==> src/rtl/ace_pkg.sv <==
// ace_pkg: CRRESP bit positions, channel types and response merge shared by the CCU snoop path
package ace_pkg;
  localparam int CR_DT  = 0;
  localparam int CR_ERR = 1;
  localparam int CR_PD  = 2;
  localparam int CR_IS  = 3;
  localparam int CR_WU  = 4;
  typedef logic [4:0] crresp_t;
  typedef struct packed {
    logic [7:0] data;
    logic       last;
  } cd_t;
  function automatic crresp_t merge_crresp(input crresp_t a, input crresp_t b);
    return a | b;
  endfunction
endpackage

==> src/rtl/ace_ccu_sel_fifo.sv <==
// ace_ccu_sel_fifo: first-word-fall-through FIFO holding snoop fan-out masks
module ace_ccu_sel_fifo #(
  parameter int unsigned Depth = 4,
  parameter type         T     = logic
) (
  input  logic clk_i,
  input  logic rst_i,
  input  logic push_i,
  input  T     data_i,
  input  logic pop_i,
  output T     data_o,
  output logic full_o,
  output logic empty_o
);
  localparam int unsigned AW = Depth > 1 ? $clog2(Depth) : 1;
  T mem_q [Depth];
  logic [AW-1:0] wr_q, rd_q;
  logic [AW:0] cnt_q;
  logic do_push, do_pop;
  assign full_o  = cnt_q == (AW+1)'(Depth);
  assign empty_o = cnt_q == '0;
  assign data_o  = mem_q[rd_q];
  assign do_push = push_i & ~full_o;
  assign do_pop  = pop_i & ~empty_o;
  always_ff @(posedge clk_i) begin
    if (rst_i) begin
      mem_q <= '{default: '0};
      wr_q  <= '0;
      rd_q  <= '0;
      cnt_q <= '0;
    end else begin
      if (do_push) mem_q[wr_q] <= data_i;
      if (do_push) wr_q <= wr_q == AW'(Depth-1) ? '0 : wr_q + 1'b1;
      if (do_pop) rd_q <= rd_q == AW'(Depth-1) ? '0 : rd_q + 1'b1;
      cnt_q <= cnt_q + (AW+1)'(do_push) - (AW+1)'(do_pop);
    end
  end
endmodule

==> src/rtl/ace_ccu_snoop_resp_merger.sv <==
// ace_ccu_snoop_resp_merger: collects per-port snoop responses, merges CRRESP, forwards one CD burst
module ace_ccu_snoop_resp_merger import ace_pkg::*; #(
  parameter int unsigned NumOup        = 2,
  parameter int unsigned SelDepth      = 4,
  parameter int unsigned DataBeats     = 4,
  parameter int unsigned TimeoutCycles = 0,
  parameter type         cr_chan_t     = crresp_t,
  parameter type         cd_chan_t     = cd_t
) (
  input  logic                    clk_i,
  input  logic                    rst_i,
  input  logic [NumOup-1:0]       sel_i,
  input  logic                    sel_valid_i,
  output logic                    sel_ready_o,
  input  logic [NumOup-1:0]       cr_valids_i,
  output logic [NumOup-1:0]       cr_readies_o,
  input  cr_chan_t [NumOup-1:0]   cr_chans_i,
  input  logic [NumOup-1:0]       cd_valids_i,
  output logic [NumOup-1:0]       cd_readies_o,
  input  cd_chan_t [NumOup-1:0]   cd_chans_i,
  output logic                    cr_valid_o,
  input  logic                    cr_ready_i,
  output cr_chan_t                cr_chan_o,
  output logic                    cd_valid_o,
  input  logic                    cd_ready_i,
  output cd_chan_t                cd_chan_o,
  output logic                    busy_o,
  output logic                    timeout_o
);
  localparam int unsigned OW = NumOup > 1 ? $clog2(NumOup) : 1;
  localparam int unsigned BW = $clog2(DataBeats + 1);
  localparam int unsigned TW = $clog2(TimeoutCycles + 2);
  localparam logic [TW-1:0] TLIM = TW'(TimeoutCycles > 0 ? TimeoutCycles - 1 : 0);
  typedef enum logic [1:0] {IDLE, COLLECT, RESP, DATA} state_e;
  state_e state_q, state_d;
  logic [NumOup-1:0] mask_q, mask_d, got_q, got_d, dt_q, dt_d, done_q, done_d;
  logic [NumOup-1:0] cr_hs, cd_hs, fifo_mask;
  logic [NumOup-1:0][BW-1:0] beat_q;
  cr_chan_t acc_q, acc_d;
  logic [OW-1:0] own;
  logic [TW-1:0] tcnt_q;
  logic timeout_q, pop, empty, full;
  ace_ccu_sel_fifo #(.Depth(SelDepth), .T(logic [NumOup-1:0])) i_sel_fifo (
    .clk_i  (clk_i),
    .rst_i  (rst_i),
    .push_i (sel_valid_i),
    .data_i (sel_i),
    .pop_i  (pop),
    .data_o (fifo_mask),
    .full_o (full),
    .empty_o(empty)
  );
  assign sel_ready_o = ~full;
  assign busy_o      = state_q != IDLE || !empty;
  assign timeout_o   = timeout_q;
  assign cr_chan_o   = state_q == RESP ? acc_q : '0;
  assign cd_chan_o   = cd_chans_i[own];
  always_comb begin
    state_d      = state_q;
    mask_d       = mask_q;
    got_d        = got_q;
    dt_d         = dt_q;
    done_d       = done_q;
    acc_d        = acc_q;
    pop          = 1'b0;
    cr_readies_o = '0;
    cd_readies_o = '0;
    cr_valid_o   = 1'b0;
    cd_valid_o   = 1'b0;
    cr_hs        = '0;
    cd_hs        = '0;
    own          = '0;
    for (int j = int'(NumOup) - 1; j >= 0; j--) if (dt_q[j]) own = OW'(j);
    case (state_q)
      IDLE: if (!empty) begin
        pop     = 1'b1;
        mask_d  = fifo_mask;
        got_d   = '0;
        dt_d    = '0;
        acc_d   = '0;
        state_d = |fifo_mask ? COLLECT : RESP;
      end
      COLLECT: begin
        cr_readies_o = mask_q & ~got_q;
        cr_hs        = cr_valids_i & cr_readies_o;
        for (int j = 0; j < int'(NumOup); j++) if (cr_hs[j]) begin
          acc_d = cr_chan_t'(merge_crresp(crresp_t'(acc_d), crresp_t'(cr_chans_i[j])));
          dt_d[j] = cr_chans_i[j][CR_DT];
        end
        got_d = got_q | cr_hs;
        if (got_d == mask_q) state_d = RESP;
      end
      RESP: begin
        cr_valid_o = 1'b1;
        if (cr_ready_i) begin
          state_d = acc_q[CR_DT] ? DATA : IDLE;
          done_d  = ~dt_q;
        end
      end
      default: begin
        for (int j = 0; j < int'(NumOup); j++)
          cd_readies_o[j] = dt_q[j] & ~done_q[j] & (OW'(j) == own ? cd_ready_i : 1'b1);
        cd_valid_o = cd_valids_i[own] & ~done_q[own];
        cd_hs      = cd_valids_i & cd_readies_o;
        for (int j = 0; j < int'(NumOup); j++) if (cd_hs[j] && cd_chans_i[j].last) done_d[j] = 1'b1;
        if (&done_d) state_d = IDLE;
      end
    endcase
  end
  always_ff @(posedge clk_i) begin
    if (rst_i) begin
      state_q   <= IDLE;
      mask_q    <= '0;
      got_q     <= '0;
      dt_q      <= '0;
      done_q    <= '0;
      acc_q     <= '0;
      beat_q    <= '0;
      tcnt_q    <= '0;
      timeout_q <= 1'b0;
    end else begin
      state_q   <= state_d;
      mask_q    <= mask_d;
      got_q     <= got_d;
      dt_q      <= dt_d;
      done_q    <= done_d;
      acc_q     <= acc_d;
      for (int j = 0; j < int'(NumOup); j++)
        if (cd_hs[j]) beat_q[j] <= cd_chans_i[j].last ? '0 : beat_q[j] + 1'b1;
      tcnt_q    <= state_q != COLLECT ? '0 : tcnt_q == TLIM ? tcnt_q : tcnt_q + 1'b1;
      timeout_q <= timeout_q | (TimeoutCycles != 0 && state_q == COLLECT && tcnt_q == TLIM);
    end
  end
  for (genvar j = 0; j < NumOup; j++) begin : g_beat_chk
    assert property (@(posedge clk_i) disable iff (rst_i)
      cd_hs[j] |-> (cd_chans_i[j].last == (beat_q[j] == BW'(DataBeats - 1))));
  end
endmodule
==> config.mk <==
export PLATFORM = ihp-sg13g2
export DESIGN_NAME = ace_ccu_snoop_resp_merger
export DESIGN_NICKNAME = d
export VERILOG_FILES = /design/src/rtl/ace_pkg.sv /design/src/rtl/ace_ccu_sel_fifo.sv /design/src/rtl/ace_ccu_snoop_resp_merger.sv
export SDC_FILE = /design/constraint.sdc
export NUM_CORES = 1
export LEC_CHECK = 0
export BUFFER_PORTS_ARGS = -buffer_cell sg13g2_buf_2
export CAP_MARGIN = 0
export CORE_UTILIZATION = 54
export CTS_BUF_LIST = sg13g2_buf_2 sg13g2_buf_4 sg13g2_buf_8
export DETAILED_ROUTE_END_ITERATION = 7
export GPL_TIMING_DRIVEN = 1
export PLACE_DENSITY = 0.91
export SLEW_MARGIN = 20
export SYNTH_ARGS = -nofsm -noshare
export SYNTH_HDL_FRONTEND = slang
export SYNTH_SLANG_ARGS = --single-unit
==> constraint.sdc <==
create_clock -name clk_i -period 1.3 [get_ports clk_i]
set_input_delay 0.26 -clock clk_i [delete_from_list [all_inputs] [get_ports clk_i]]
set_output_delay 0.26 -clock clk_i [all_outputs]
set_load 0.03 [all_outputs]
# Word level (Yosys, flattened, before mapping)
# Cells that the tools add are included.
# word_totals
ff_bits,30
inputBits,39
output_inout_bits,23
wordCells,124
# classes
addsub,4
order_cmp,4
eq_ne,11
mux,48
bitwise,23
n_reduce_logical,20
# ops
cell,n
$mux W2,15
$mux W5,5
$mux W1,18
$mux W9,2
$pmux W2 S2,3
$ne A2 B2 Y1 const B,5
$or A5 B5 Y5,2
$pmux W5 S2,1
$bwmux W8,1
$reduce_and A2 Y1,4
$and A1 B1 Y1,7
$and A2 B2 Y2,3
$eq A2 B2 Y1 const B,3
$ge A3 B3 Y1 const B,2
$not A1 Y1,6
$not A2 Y3,2
$pmux W2 S3,1
$reduce_and A3 Y1,2
$add A2 B1 Y2 const B,2
$bmux W2 S2,1
$demux W2 S2,1
$not A2 Y2,2
$reduce_and A4 Y1,1
$reduce_bool A2 Y1,2
16 further kinds,19

# Longest topological paths before layout
# Gate-level depths: netlist (run 1).
# depth
word_depth,11
depth_mapped,6
depth_no_buf,5

# Modules after synthesis
# Synthesis (run 1) repeated with hierarchy kept, for this count alone.
# unflattened
cells_unflattened,217
area_unflattened_um2,3478.0
# by_module_without_submodules
module,n_inst,cells_per_inst,area_each_um2,seq_area_each_um2
ace_ccu_snoop_resp_merger,1,133,1890.4,734.8
ace_ccu_sel_fifo,1,84,1587.6,734.8

# Least setup slack after synthesis (run 1)
# OpenSTA, ideal clock, no wires.
# synth_timing
path_kind,register to output
startpoint,register dt_q[1]
endpoint,output port cd_valid_o
t_arrival_ns,0.850
required_ns,1.040
path_slack_ns,0.190
stages_incl_launch_ff,5
n_path_buf,1
path_cell_list,dfrbpq_1 > nor2b_1 > buf_1 > nand3_1 > a21oi_1
# synth_between
elab_chain_len,7
elab_cells_between_ends,9
cone_classes,mux (7); bitwise (2)
# synth_lines
element,line,rtl
from (decl),ace_ccu_snoop_resp_merger.sv:36,"logic [NumOup-1:0] mask_q, mask_d, got_q, got_d, dt_q, dt_d, done_q, done_d;"
from (signal assigned),ace_ccu_snoop_resp_merger.sv:125,dt_q <= dt_d;
$mux W1 * (2 in a row),ace_ccu_snoop_resp_merger.sv:73,for (int j = int'(NumOup) - 1; j >= 0; j--) if (dt_q[j]) own = OW'(j);
$mux W1 (not written as such) (2 in a row),ace_ccu_snoop_resp_merger.sv:103,cd_valid_o = cd_valids_i[own] & ~done_q[own];
$not A1 Y1,ace_ccu_snoop_resp_merger.sv:103,
$and A1 B1 Y1 *,ace_ccu_snoop_resp_merger.sv:103,
$mux W1 *,ace_ccu_snoop_resp_merger.sv:74,case (state_q)
to (decl),ace_ccu_snoop_resp_merger.sv:24,"output logic cd_valid_o,"
# Every way passes the cells marked *; elsewhere a longest branch is shown, timed or not. The select of a mux whose other input is x is not followed.

==> results of run 1 <==
## critical path, cell delays in order (launching register included)
cell and delay (ns):
dfrbpq_2 0.25, inv_2 0.08, nor2_2 0.13, and2_1 0.15, buf_2 0.13
## cell type report
cell class / instances / area [µm²] / area share, %
tie cells: 31 / 225 / 5.34
flip-flops and latches: 30 / 1470 / 35.0
clock inverters: 2 / 10.9 / 0.259
multi-input cells: 152 / 1680 / 39.9
inverters: 8 / 45.4 / 1.08
clock buffers: 9 / 131 / 3.10
repair buffers: 71 / 646 / 15.3
## power breakdown
part	total (mW)	switching (mW)	internal, mW
clock	0.470	0.213	0.257
sequential	1.45	0.0753	1.37
combinational	0.682	0.381	0.300
total	2.60	0.670	1.93
## through the flow
stage | setup TNS (ns) | std cells | total power, mW | utilization (%) | hold slack [ns]
3_5_place_dp | 0 | 291 | 2.13 | 68.2 | 0.287
6_report | 0 | 303 | 2.60 | 71.2 | 0.212
5_1_grt | -0.00323 | 303 | 2.74 | 71.2 | 0.203
3_3_place_gp | 0 | 291 | 2.11 | 68.2 | 0.283
2_1_floorplan | 0 | 231 | 1.96 | - | 0.272
4_1_cts | 0 | 302 | 2.61 | 70.8 | 0.205
## routing by layer
layer	GRT usage, %	vias up
Metal4	0	0
Metal5	0	-
Metal1	-	890
Metal3	11.0	28
Metal2	19.5	656
## flip-flops by register name, indices dropped and copies added, names as in the netlist
name,cells
acc_q,5
done_q,2
dt_q,2
got_q,2
i_sel_fifo.cnt_q,3
i_sel_fifo.mem_q,8
i_sel_fifo.rd_q,2
i_sel_fifo.wr_q,2
mask_q,2
state_q,2
## cell families (layout without fill, tap and decap cells)
kind of cell / Yosys count / after routing / share of synthesized area, %
other: 2 / 31 / 0.436
muxes: 20 / 20 / 12.7
buffers and inverters: 18 / 90 / 5.28
xor gates and xnor gates: 4 / 4 / 1.74
and+or+nand+nor: 98 / 98 / 26.6
DFF: 30 / 30 / 44.1
AOI/OAI and AO/OA: 30 / 30 / 9.09
## timing repair
| item | 4_1_cts | 5_1_grt |
|---|---|---|
| setup endpoints to repair | 10 | 11 |
| gates resized for setup | 4 | 4 |
| setup buffers | 0 | 1 |
## worst paths after layout
kind | end | startpoint
setup / recovery | cr_chan_o[0] | state_q[1]$_SDFFE_PP0P_
hold / removal | i_sel_fifo.cnt_q[0]$_SDFF_PP0_ | rst_i
setup reg to reg | i_sel_fifo.mem_q[5]$_SDFFE_PP0P_ | i_sel_fifo.cnt_q[0]$_SDFF_PP0_
hold reg to reg | acc_q[1]$_SDFFE_PP0P_ | acc_q[1]$_SDFFE_PP0P_
## layout by cell type, fill, tap and decap left out, types with 4 or more instances in the layout
master / count
or2_1: 4
and2_1: 8
buf_2: 63
buf_4: 9
o21ai_1: 6
buf_1: 7
mux2_1: 17
a21oi_1: 16
inv_1: 9
nor2_1: 19
nand2b_1: 6
nand3_1: 8
nor2b_1: 13
nor3_1: 5
nor2_2: 4
nand2_1: 13
dfrbpq_1: 28
tiehi: 30
==> impl_metrics.tcl, run 1 <==
set metrics [dict create \
    ys_top_cells_by_area "dfrbpq_1 (44%), mux2_1 (9.3%), a21oi_1 (4.4%)" \
    rrSetupSlack_ns 0.22 \
    crit_fanout 7 \
    fmax_mhz 823 \
    grt_start_max_net_pins 9 \
    cts_tree "done" \
    syn_inst 202 \
    endpoint_kind "output port" \
    core_um2 5910 \
    synth_commonest_cells "dfrbpq_1 (30), nor2_1 (19), mux2_1 (17), a21oi_1 (16)" \
    maxUsedRoutingLayer "Metal4" \
    hpwlAfterDp_um 5390 \
    setup_viol 0 \
    grt_pass1_vias 1703 \
    total_leakage_power_nw 130 \
    slew_headroom_pct 90.8 \
    rows 20 \
    worst_setup_path_start_kind "flip-flop" \
    ant_nets 0 \
    portBuffers 60 \
    wl_metal3_um 2730 \
    netlist_area_um2 3330 \
    max-vdd-ir-drop_mv 10.5 \
    slew_viol_final 0 \
    cts_hold_buf 0 \
    grtUsageTotal_pct 7.39 \
    tap_cells 0 \
    routed_via_density 5.19 \
    clk_latency_ns 0.21 \
    clockRootBuffer "buf_4" \
    min_period_ns 1.22 \
    fp.dieW_um 114 \
    reg2reg_depth 5 \
    dr.pass1.iters 4 \
    die_h_um 114 \
    setup_ws_ns 0.0850 \
    grt_overflow 0 \
    fin_nets 342 \
    synth_most_common_cell "dfrbpq_1" \
    synth_top_area_share_pct 44.1 \
    whs_path_depth 2 \
    placed_cell_area_um2 4030 \
    cap_violations 0 \
    crit_required_ns 1.04 \
    clk_pin_slew_worst_paths_ns 0.04 \
    diodes 0 \
    cp_data_arrival_time_ns 0.96 \
    die_area_um2 12900 \
    finClkSkew_ns 0.00453 \
    wl_um 6460 \
    worst_slew_pin_slew_ns 0.232 \
    synth_flop_cell "dfrbpq_1" \
    numCtsBuffers 9 \
    final_area_um2 4210 \
    ys_seq_area_share_pct 44.1 \
    rsz0062_at_grt "yes" \
    area_growth_pct 26.4 \
    htree_levels 3 \
    fillers 285 \
    hp-class "in -> reg" \
    cts.path.max_buffers 2 \
    ioPinCount 62 \
    synth_top_cell_by_area "dfrbpq_1" \
    synth.distinct_cells 37 \
    syn_area_per_cell_um2 16.5 \
    yosys_warnings 1 \
    drv_fanout 0 \
    hold_violations 0 \
    place_ws_ns 0.162 \
    avgRoutedWirePerCell_um 21.3 \
    fin_crit_sh_pct 93.5 \
    dr_total_vias 1574 \
    wl_metal2_um 3620 \
    p_per_area_nw_per_um2 618 \
    crit_type "reg -> out" \
    drt_drc_violations_left 0 \
    drive_above_1_share_pct 29.0 \
    initial_core_util_pct 56.3 \
    drtIter0Drc 94 \
    ys_ff_latch 30 \
    grt_pass1_wl_um 10400 \
    status "completed" \
    cts.sinks 30 \
    antenna_found_initial 0 \
    wl_metal4_um 99 \
    place_congestion 0.474 \
]
(Power assumes the default switching activity.)
==> inputs of run 2 (changes only) <==
--- a/config.mk
+++ b/config.mk
@@ -5,9 +5,10 @@
 export SDC_FILE = /design/constraint.sdc
 export NUM_CORES = 1
 export LEC_CHECK = 0
+export ABC_AREA = 1
 export BUFFER_PORTS_ARGS = -buffer_cell sg13g2_buf_2
 export CAP_MARGIN = 0
-export CORE_UTILIZATION = 54
+export CORE_UTILIZATION = 53
 export CTS_BUF_LIST = sg13g2_buf_2 sg13g2_buf_4 sg13g2_buf_8
 export DETAILED_ROUTE_END_ITERATION = 7
 export GPL_TIMING_DRIVEN = 1
==> run 2 against run 1 <==
Combinational power is 45% higher. Critical path depth is 1 higher. Sequential share of layout area up 0.66 points. Final cell count increased by 8.3%. Hold slack worse by 0.0048 ns. Wire length rose by 3.8%. Design area fell by 1.7%. Clock power about the same. Non-clock buffer count down 3. Worst setup slack got worse by 0.016 ns. Via count is 9.7% higher. Critical path type unchanged. Critical endpoint is now cd_chan_o[5]. Largest cell class unchanged. Highest routed layer unchanged.
==> impl_metrics.tcl, run 2 <==
set metrics [dict create \
    status "completed" \
    fin_crit_sh_pct 94.7 \
    cts_hold_buf 0 \
    htree_levels 3 \
    drt_drc_violations_left 0 \
    grt_pass1_vias 1708 \
    dr.pass1.iters 4 \
    whs_path_depth 2 \
    cts_tree "done" \
    worst_setup_path_start_kind "flip-flop" \
    portBuffers 60 \
    ys_top_cells_by_area "dfrbpq_1 (46%), a21oi_1 (7.7%), nand2_1 (7.5%)" \
    numCtsBuffers 9 \
    dr_total_vias 1727 \
    cap_violations 0 \
    hold_slack_ns 0.208 \
    grt_pass1_wl_um 10500 \
    hpwlAfterDp_um 5470 \
    place_congestion 0.509 \
    endpoint_kind "output port" \
    wl_um 6700 \
    netlist_area_um2 3180 \
    tap_cells 0 \
    clk_pin_slew_worst_paths_ns 0.04 \
    total_leakage_power_nw 128 \
    grt_overflow 0 \
    regMostFlops "i_sel_fifo.mem_q" \
    clk_latency_ns 0.22 \
    max-vdd-ir-drop_mv 8.39 \
    synth_top_cell_by_area "dfrbpq_1" \
    slew_headroom_pct 88.9 \
    syn_inst 224 \
    finClkSkew_ns 0.00503 \
    syn_area_per_cell_um2 14.2 \
    drive_above_1_share_pct 26.5 \
    cts.path.max_buffers 2 \
    layout_common_cells "buf_2 (60), nand2_1 (33), tiehi (30)" \
    rows 20 \
    fp.dieW_um 112 \
    ant_nets 0 \
    initial_core_util_pct 54.8 \
    hold_violations 0 \
    routed_via_density 5.27 \
    setup_viol 0 \
    synth_flop_cell "dfrbpq_1" \
    synth_commonest_cells "nand2_1 (33), dfrbpq_1 (30), a21oi_1 (27), inv_1 (25), o21ai_1 (19)" \
    wl_metal3_um 3030 \
    largest_reg_flops 8 \
    fin_nets 367 \
    die_area_um2 12600 \
    avgRoutedWirePerCell_um 20.4 \
    crit_type "reg -> out" \
    cts.sinks 30 \
    grtUsageTotal_pct 7.66 \
    top_regs "i_sel_fifo.mem_q (8), acc_q (5), i_sel_fifo.cnt_q (3)" \
    ys_seq_area_share_pct 46.2 \
    ioPinCount 62 \
    synth_top_area_share_pct 46.2 \
    p_per_area_nw_per_um2 744 \
    slew_viol_final 0 \
    hp-class "in -> reg" \
    area_growth_pct 30.1 \
    yosys_warnings 1 \
    diodes 0 \
    drtIter0Drc 94 \
    ys_ff_latch 30 \
    synth_most_common_cell "nand2_1" \
    synth.distinct_cells 25 \
    cp_data_arrival_time_ns 0.97 \
    grt_start_max_net_pins 9 \
    reg2reg_depth 7 \
    drv_fanout 0 \
    worst_slew_pin_slew_ns 0.278 \
    core_um2 5810 \
    crit_fanout 8 \
    instances_no_fill 328 \
    wl_metal4_um 160 \
    die_h_um 112 \
    min_period_ns 1.23 \
    wl_metal2_um 3510 \
    mostFrequentLayoutCell "buf_2" \
    place_inst 313 \
    fmax_mhz 813 \
    crit_required_ns 1.04 \
    fillers 283 \
    final_util_pct 71.3 \
    antenna_found_initial 0 \
    clockRootBuffer "buf_4" \
]
==> run 2: critical path, cell delays in order, from the launching register on <==
cell and delay (ns):
dfrbpq_2 0.20, inv_1 0.04, nor2_2 0.11, buf_8 0.12, mux2_1 0.16, buf_2 0.12
==> run 2: stage by stage <==
stage | total power [mW] | TNS [ns] | area (µm²) | setup slack [ns]
finish | 3.08 | 0 | 4140 | 0.0693
floorplan | 2.32 | 0 | 3390 | 0.0619
CTS | 3.07 | 0 | 4100 | 0.000920
global route | 3.27 | -0.00804 | 4140 | -0.00424
global placement | 2.55 | 0 | 3940 | 0.220
detailed placement | 2.59 | 0 | 3940 | 0.177
==> run 2: logic make-up (layout without fill, tap and decap cells) <==
kind of cell              after synthesis  count (layout)  synth area share [%]
AOI/OAI and AO/OA                      51              51                  15.0
buffers and inverters                  30             105                  5.42
other                                   2              31                 0.457
and+or+nand+nor                       100             100                  26.9
xor gates and xnor gates                2               2                 0.913
DFF                                    30              30                  46.2
muxes                                   9               9                  5.14
==> run 2: area by class of cell <==
cell class                 instances  area, µm²  share of cell area, %
multi-input combinational        162       1530                   37.1
sequential                        30       1480                   35.7
timing repair buffer              68        619                   15.0
tie                               31        225                   5.44
inverter                          26        143                   3.46
clock buffer                       9        131                   3.16
clock inverter                     2       10.9                  0.263
==> run 2: per-layer routing <==
layer / track usage (%) / part of all wire [%]
Metal5: 0 / 0
Metal4: 0.153 / 2.4
Metal3: 11.7 / 45
Metal2: 19.8 / 52
==> run 2: final timing paths <==
check                                             start                              to  slack [ns]
worst max-delay path               dt_q[1]$_SDFFE_PP0P_                    cd_chan_o[5]        0.07
worst min-delay path                              rst_i  i_sel_fifo.cnt_q[0]$_SDFF_PP0_        0.21
worst max register to register  state_q[0]$_SDFFE_PP0P_  i_sel_fifo.cnt_q[2]$_SDFF_PP0_        0.22
worst min register to register    acc_q[0]$_SDFFE_PP0P_           acc_q[0]$_SDFFE_PP0P_        0.32
==> run 2: power by group <==
part | total, mW | internal, mW | switching, mW
Combinational | 0.987 | 0.387 | 0.600
Clock | 0.470 | 0.257 | 0.213
Sequential | 1.62 | 1.51 | 0.112
==> run 2: timing repair <==
item                       4_1_cts  5_1_grt
gates resized for setup          2        6
pin swaps                        0        1
setup endpoints to repair        9       15
setup buffers                    2        2
==> inputs of run 3 (changes only) <==
--- a/config.mk
+++ b/config.mk
@@ -8,11 +8,11 @@
 export ABC_AREA = 1
 export BUFFER_PORTS_ARGS = -buffer_cell sg13g2_buf_2
 export CAP_MARGIN = 0
-export CORE_UTILIZATION = 53
+export CORE_UTILIZATION = 48
 export CTS_BUF_LIST = sg13g2_buf_2 sg13g2_buf_4 sg13g2_buf_8
 export DETAILED_ROUTE_END_ITERATION = 7
 export GPL_TIMING_DRIVEN = 1
-export PLACE_DENSITY = 0.91
+export PLACE_DENSITY = 0.87
 export SLEW_MARGIN = 20
 export SYNTH_ARGS = -nofsm -noshare
 export SYNTH_HDL_FRONTEND = slang
==> constraint.sdc (replaced) <==
create_clock -name clk_i -period 1 [get_ports clk_i]
set_input_delay 0.2 -clock clk_i [delete_from_list [all_inputs] [get_ports clk_i]]
set_output_delay 0.2 -clock clk_i [all_outputs]
set_load 0.03 [all_outputs]
==> run 3 against run 2 <==
The flow now finishes with violations (setup timing). Flip-flop and latch count is the same. Worst setup slack lost 0.19 ns. Design area grew 20%. Sequential power grew 31%. First-iteration DRC count grew 12%. Core utilization grew 5.7 points. Power grew 59%. Global-route usage grew 0.29 points. Combinational power grew 120%. Wire length grew 27%. Register-to-register slack lost 0.33 ns. Largest cell class unchanged. Highest routed layer unchanged.
==> impl_metrics.tcl, run 3 (synthesis gave the netlist of run 2 again) <==
set metrics [dict create \
    grtUsageTotal_pct 7.95 \
    drtIter0Drc 105 \
    violations "setup timing" \
    drt_drc_violations_left 0 \
    layout_common_cells "buf_2 (51), buf_1 (38), tiehi (30), nand2_1 (26), dfrbpq_1 (23)" \
    regMostFlops "i_sel_fifo.mem_q" \
    hold_slack_ns 0.140 \
    initial_core_util_pct 49.4 \
    hpwlAfterDp_um 5530 \
    slew_viol_final 0 \
    largest_reg_flops 8 \
    setup_viol 31 \
    multiInputGateArea_um2 1680 \
    routed_via_density 5.42 \
    portBuffers 60 \
    tns_ns -2.33 \
    area_growth_pct 55.9 \
    cp_data_arrival_time_ns 0.92 \
    core_um2 6440 \
    min_period_ns 1.12 \
    fmax_mhz 890 \
    dr_total_vias 2028 \
    dr.pass1.iters 4 \
    drive_above_1_share_pct 39.3 \
    hp-class "in -> reg" \
    top_regs "i_sel_fifo.mem_q (8), acc_q (5), i_sel_fifo.cnt_q (3)" \
    htree_levels 3 \
    die_area_um2 13500 \
    cts.path.max_buffers 2 \
    hold_violations 0 \
    antenna_found_initial 0 \
    total_leakage_power_nw 135 \
    cap_violations 0 \
    cts_hold_buf 0 \
    setup_ws_ns -0.123 \
    place_congestion 0.581 \
    crit_type "reg -> out" \
    p_per_area_nw_per_um2 985 \
    tap_cells 0 \
    grt_pass1_wl_um 11800 \
    max-vdd-ir-drop_mv 10.6 \
    wl_um 8480 \
    worst_setup_path_start_kind "flip-flop" \
    status "complete, but fails checks" \
    crit_fanout 8 \
    die_h_um 116 \
    place_ws_ns -0.0107 \
    drv_fanout 0 \
    crit_required_ns 0.80 \
    fillers 260 \
    finClkSkew_ns 0.00764 \
    diodes 0 \
    numCtsBuffers 9 \
    rows 21 \
    fin_crit_sh_pct 112 \
    grt_pass1_vias 1945 \
    clk_latency_ns 0.22 \
    wl_metal2_um 4750 \
    fp.dieW_um 116 \
    fin_nets 413 \
    grt_overflow 0 \
    ant_nets 0 \
    ioPinCount 62 \
    mostFrequentLayoutCell "buf_2" \
    grt_start_max_net_pins 9 \
    cts.sinks 30 \
    wl_metal3_um 3500 \
    seq_area_um2 1480 \
    clockRootBuffer "buf_4" \
    clk_pin_slew_worst_paths_ns 0.04 \
    worst_slew_pin_slew_ns 0.206 \
    endpoint_kind "output port" \
    slew_headroom_pct 91.8 \
    cts_tree "done" \
    avgRoutedWirePerCell_um 22.7 \
    rsz0062_at_grt "yes" \
    wl_metal4_um 235 \
]
run 3: cell types whose count changed in the layout (fill, tap and decap cells not counted), moves of 6 or more:
cell     previous run  this run
nand2_1            33        26
nor2_2              5        11
nor3_1             12         4
buf_4               9        18
nor3_2              0         8
nor2_1             14         8
inv_2               1         7
buf_1               7        38
buf_8               1        16
inv_1              27        16
buf_2              60        51
nand2_2             4        11
run 3: final timing paths:
kind                           startpoint                              to  slack, ns  cells past startpoint
setup / recovery     dt_q[1]$_SDFFE_PP0P_                    cd_chan_o[3]      -0.12                      5
hold / removal                      rst_i  i_sel_fifo.cnt_q[0]$_SDFF_PP0_       0.14                      2
setup reg to reg  state_q[0]$_SDFFE_PP0P_  i_sel_fifo.cnt_q[2]$_SDFF_PP0_      -0.11                      9
hold reg to reg     acc_q[0]$_SDFFE_PP0P_           acc_q[0]$_SDFFE_PP0P_       0.31                      2
run 3: critical path, stage by stage, from the launching register on:
cell	delay, ns
dfrbpq_2	0.19
inv_2	0.03
nor2_2	0.09
buf_8	0.12
mux2_1	0.18
buf_4	0.10
run 3: per-layer routing:
layer	track usage, %	up-vias	share of wire [%]
Metal4	0	0	2.8
Metal3	12.5	45	41
Metal5	0	-	0
Metal2	20.3	945	56
Metal1	-	1038	-
run 3: layout make-up:
class                      instances  area share, %
multi-input combinational        162           33.9
timing repair buffer             114           25.1
inverter                          26           3.66
clock buffer                       9           2.64
clock inverter                     2          0.220
sequential                        30           29.9
tie                               31           4.54
run 3: where the power goes:
part / switching, mW / internal, mW / total (mW)
Clock: 0.295 / 0.334 / 0.629
Sequential: 0.150 / 1.97 / 2.12
Combinational: 1.11 / 1.02 / 2.13
run 3: timing repair:
item                                    CTS  global route
endpoints found under the setup margin   23            45
pin swaps                                10            22
resized for setup                        49            45
gates cloned                              0             0
endpoints found under the hold margin     0             0
setup buffers                            20            22
run 3: through the flow:
step                      cell area (µm²)  std cells  power (mW)  util [%]
after detailed placement             4060        326        3.46      63.1
after CTS                            4570        356        4.41      71.0
after global placement               4060        326        3.41      63.1
after global routing                 4960        374        5.13      77.0
after floorplan                      3420        253        3.04         -
final                                4960        374        4.88      77.0
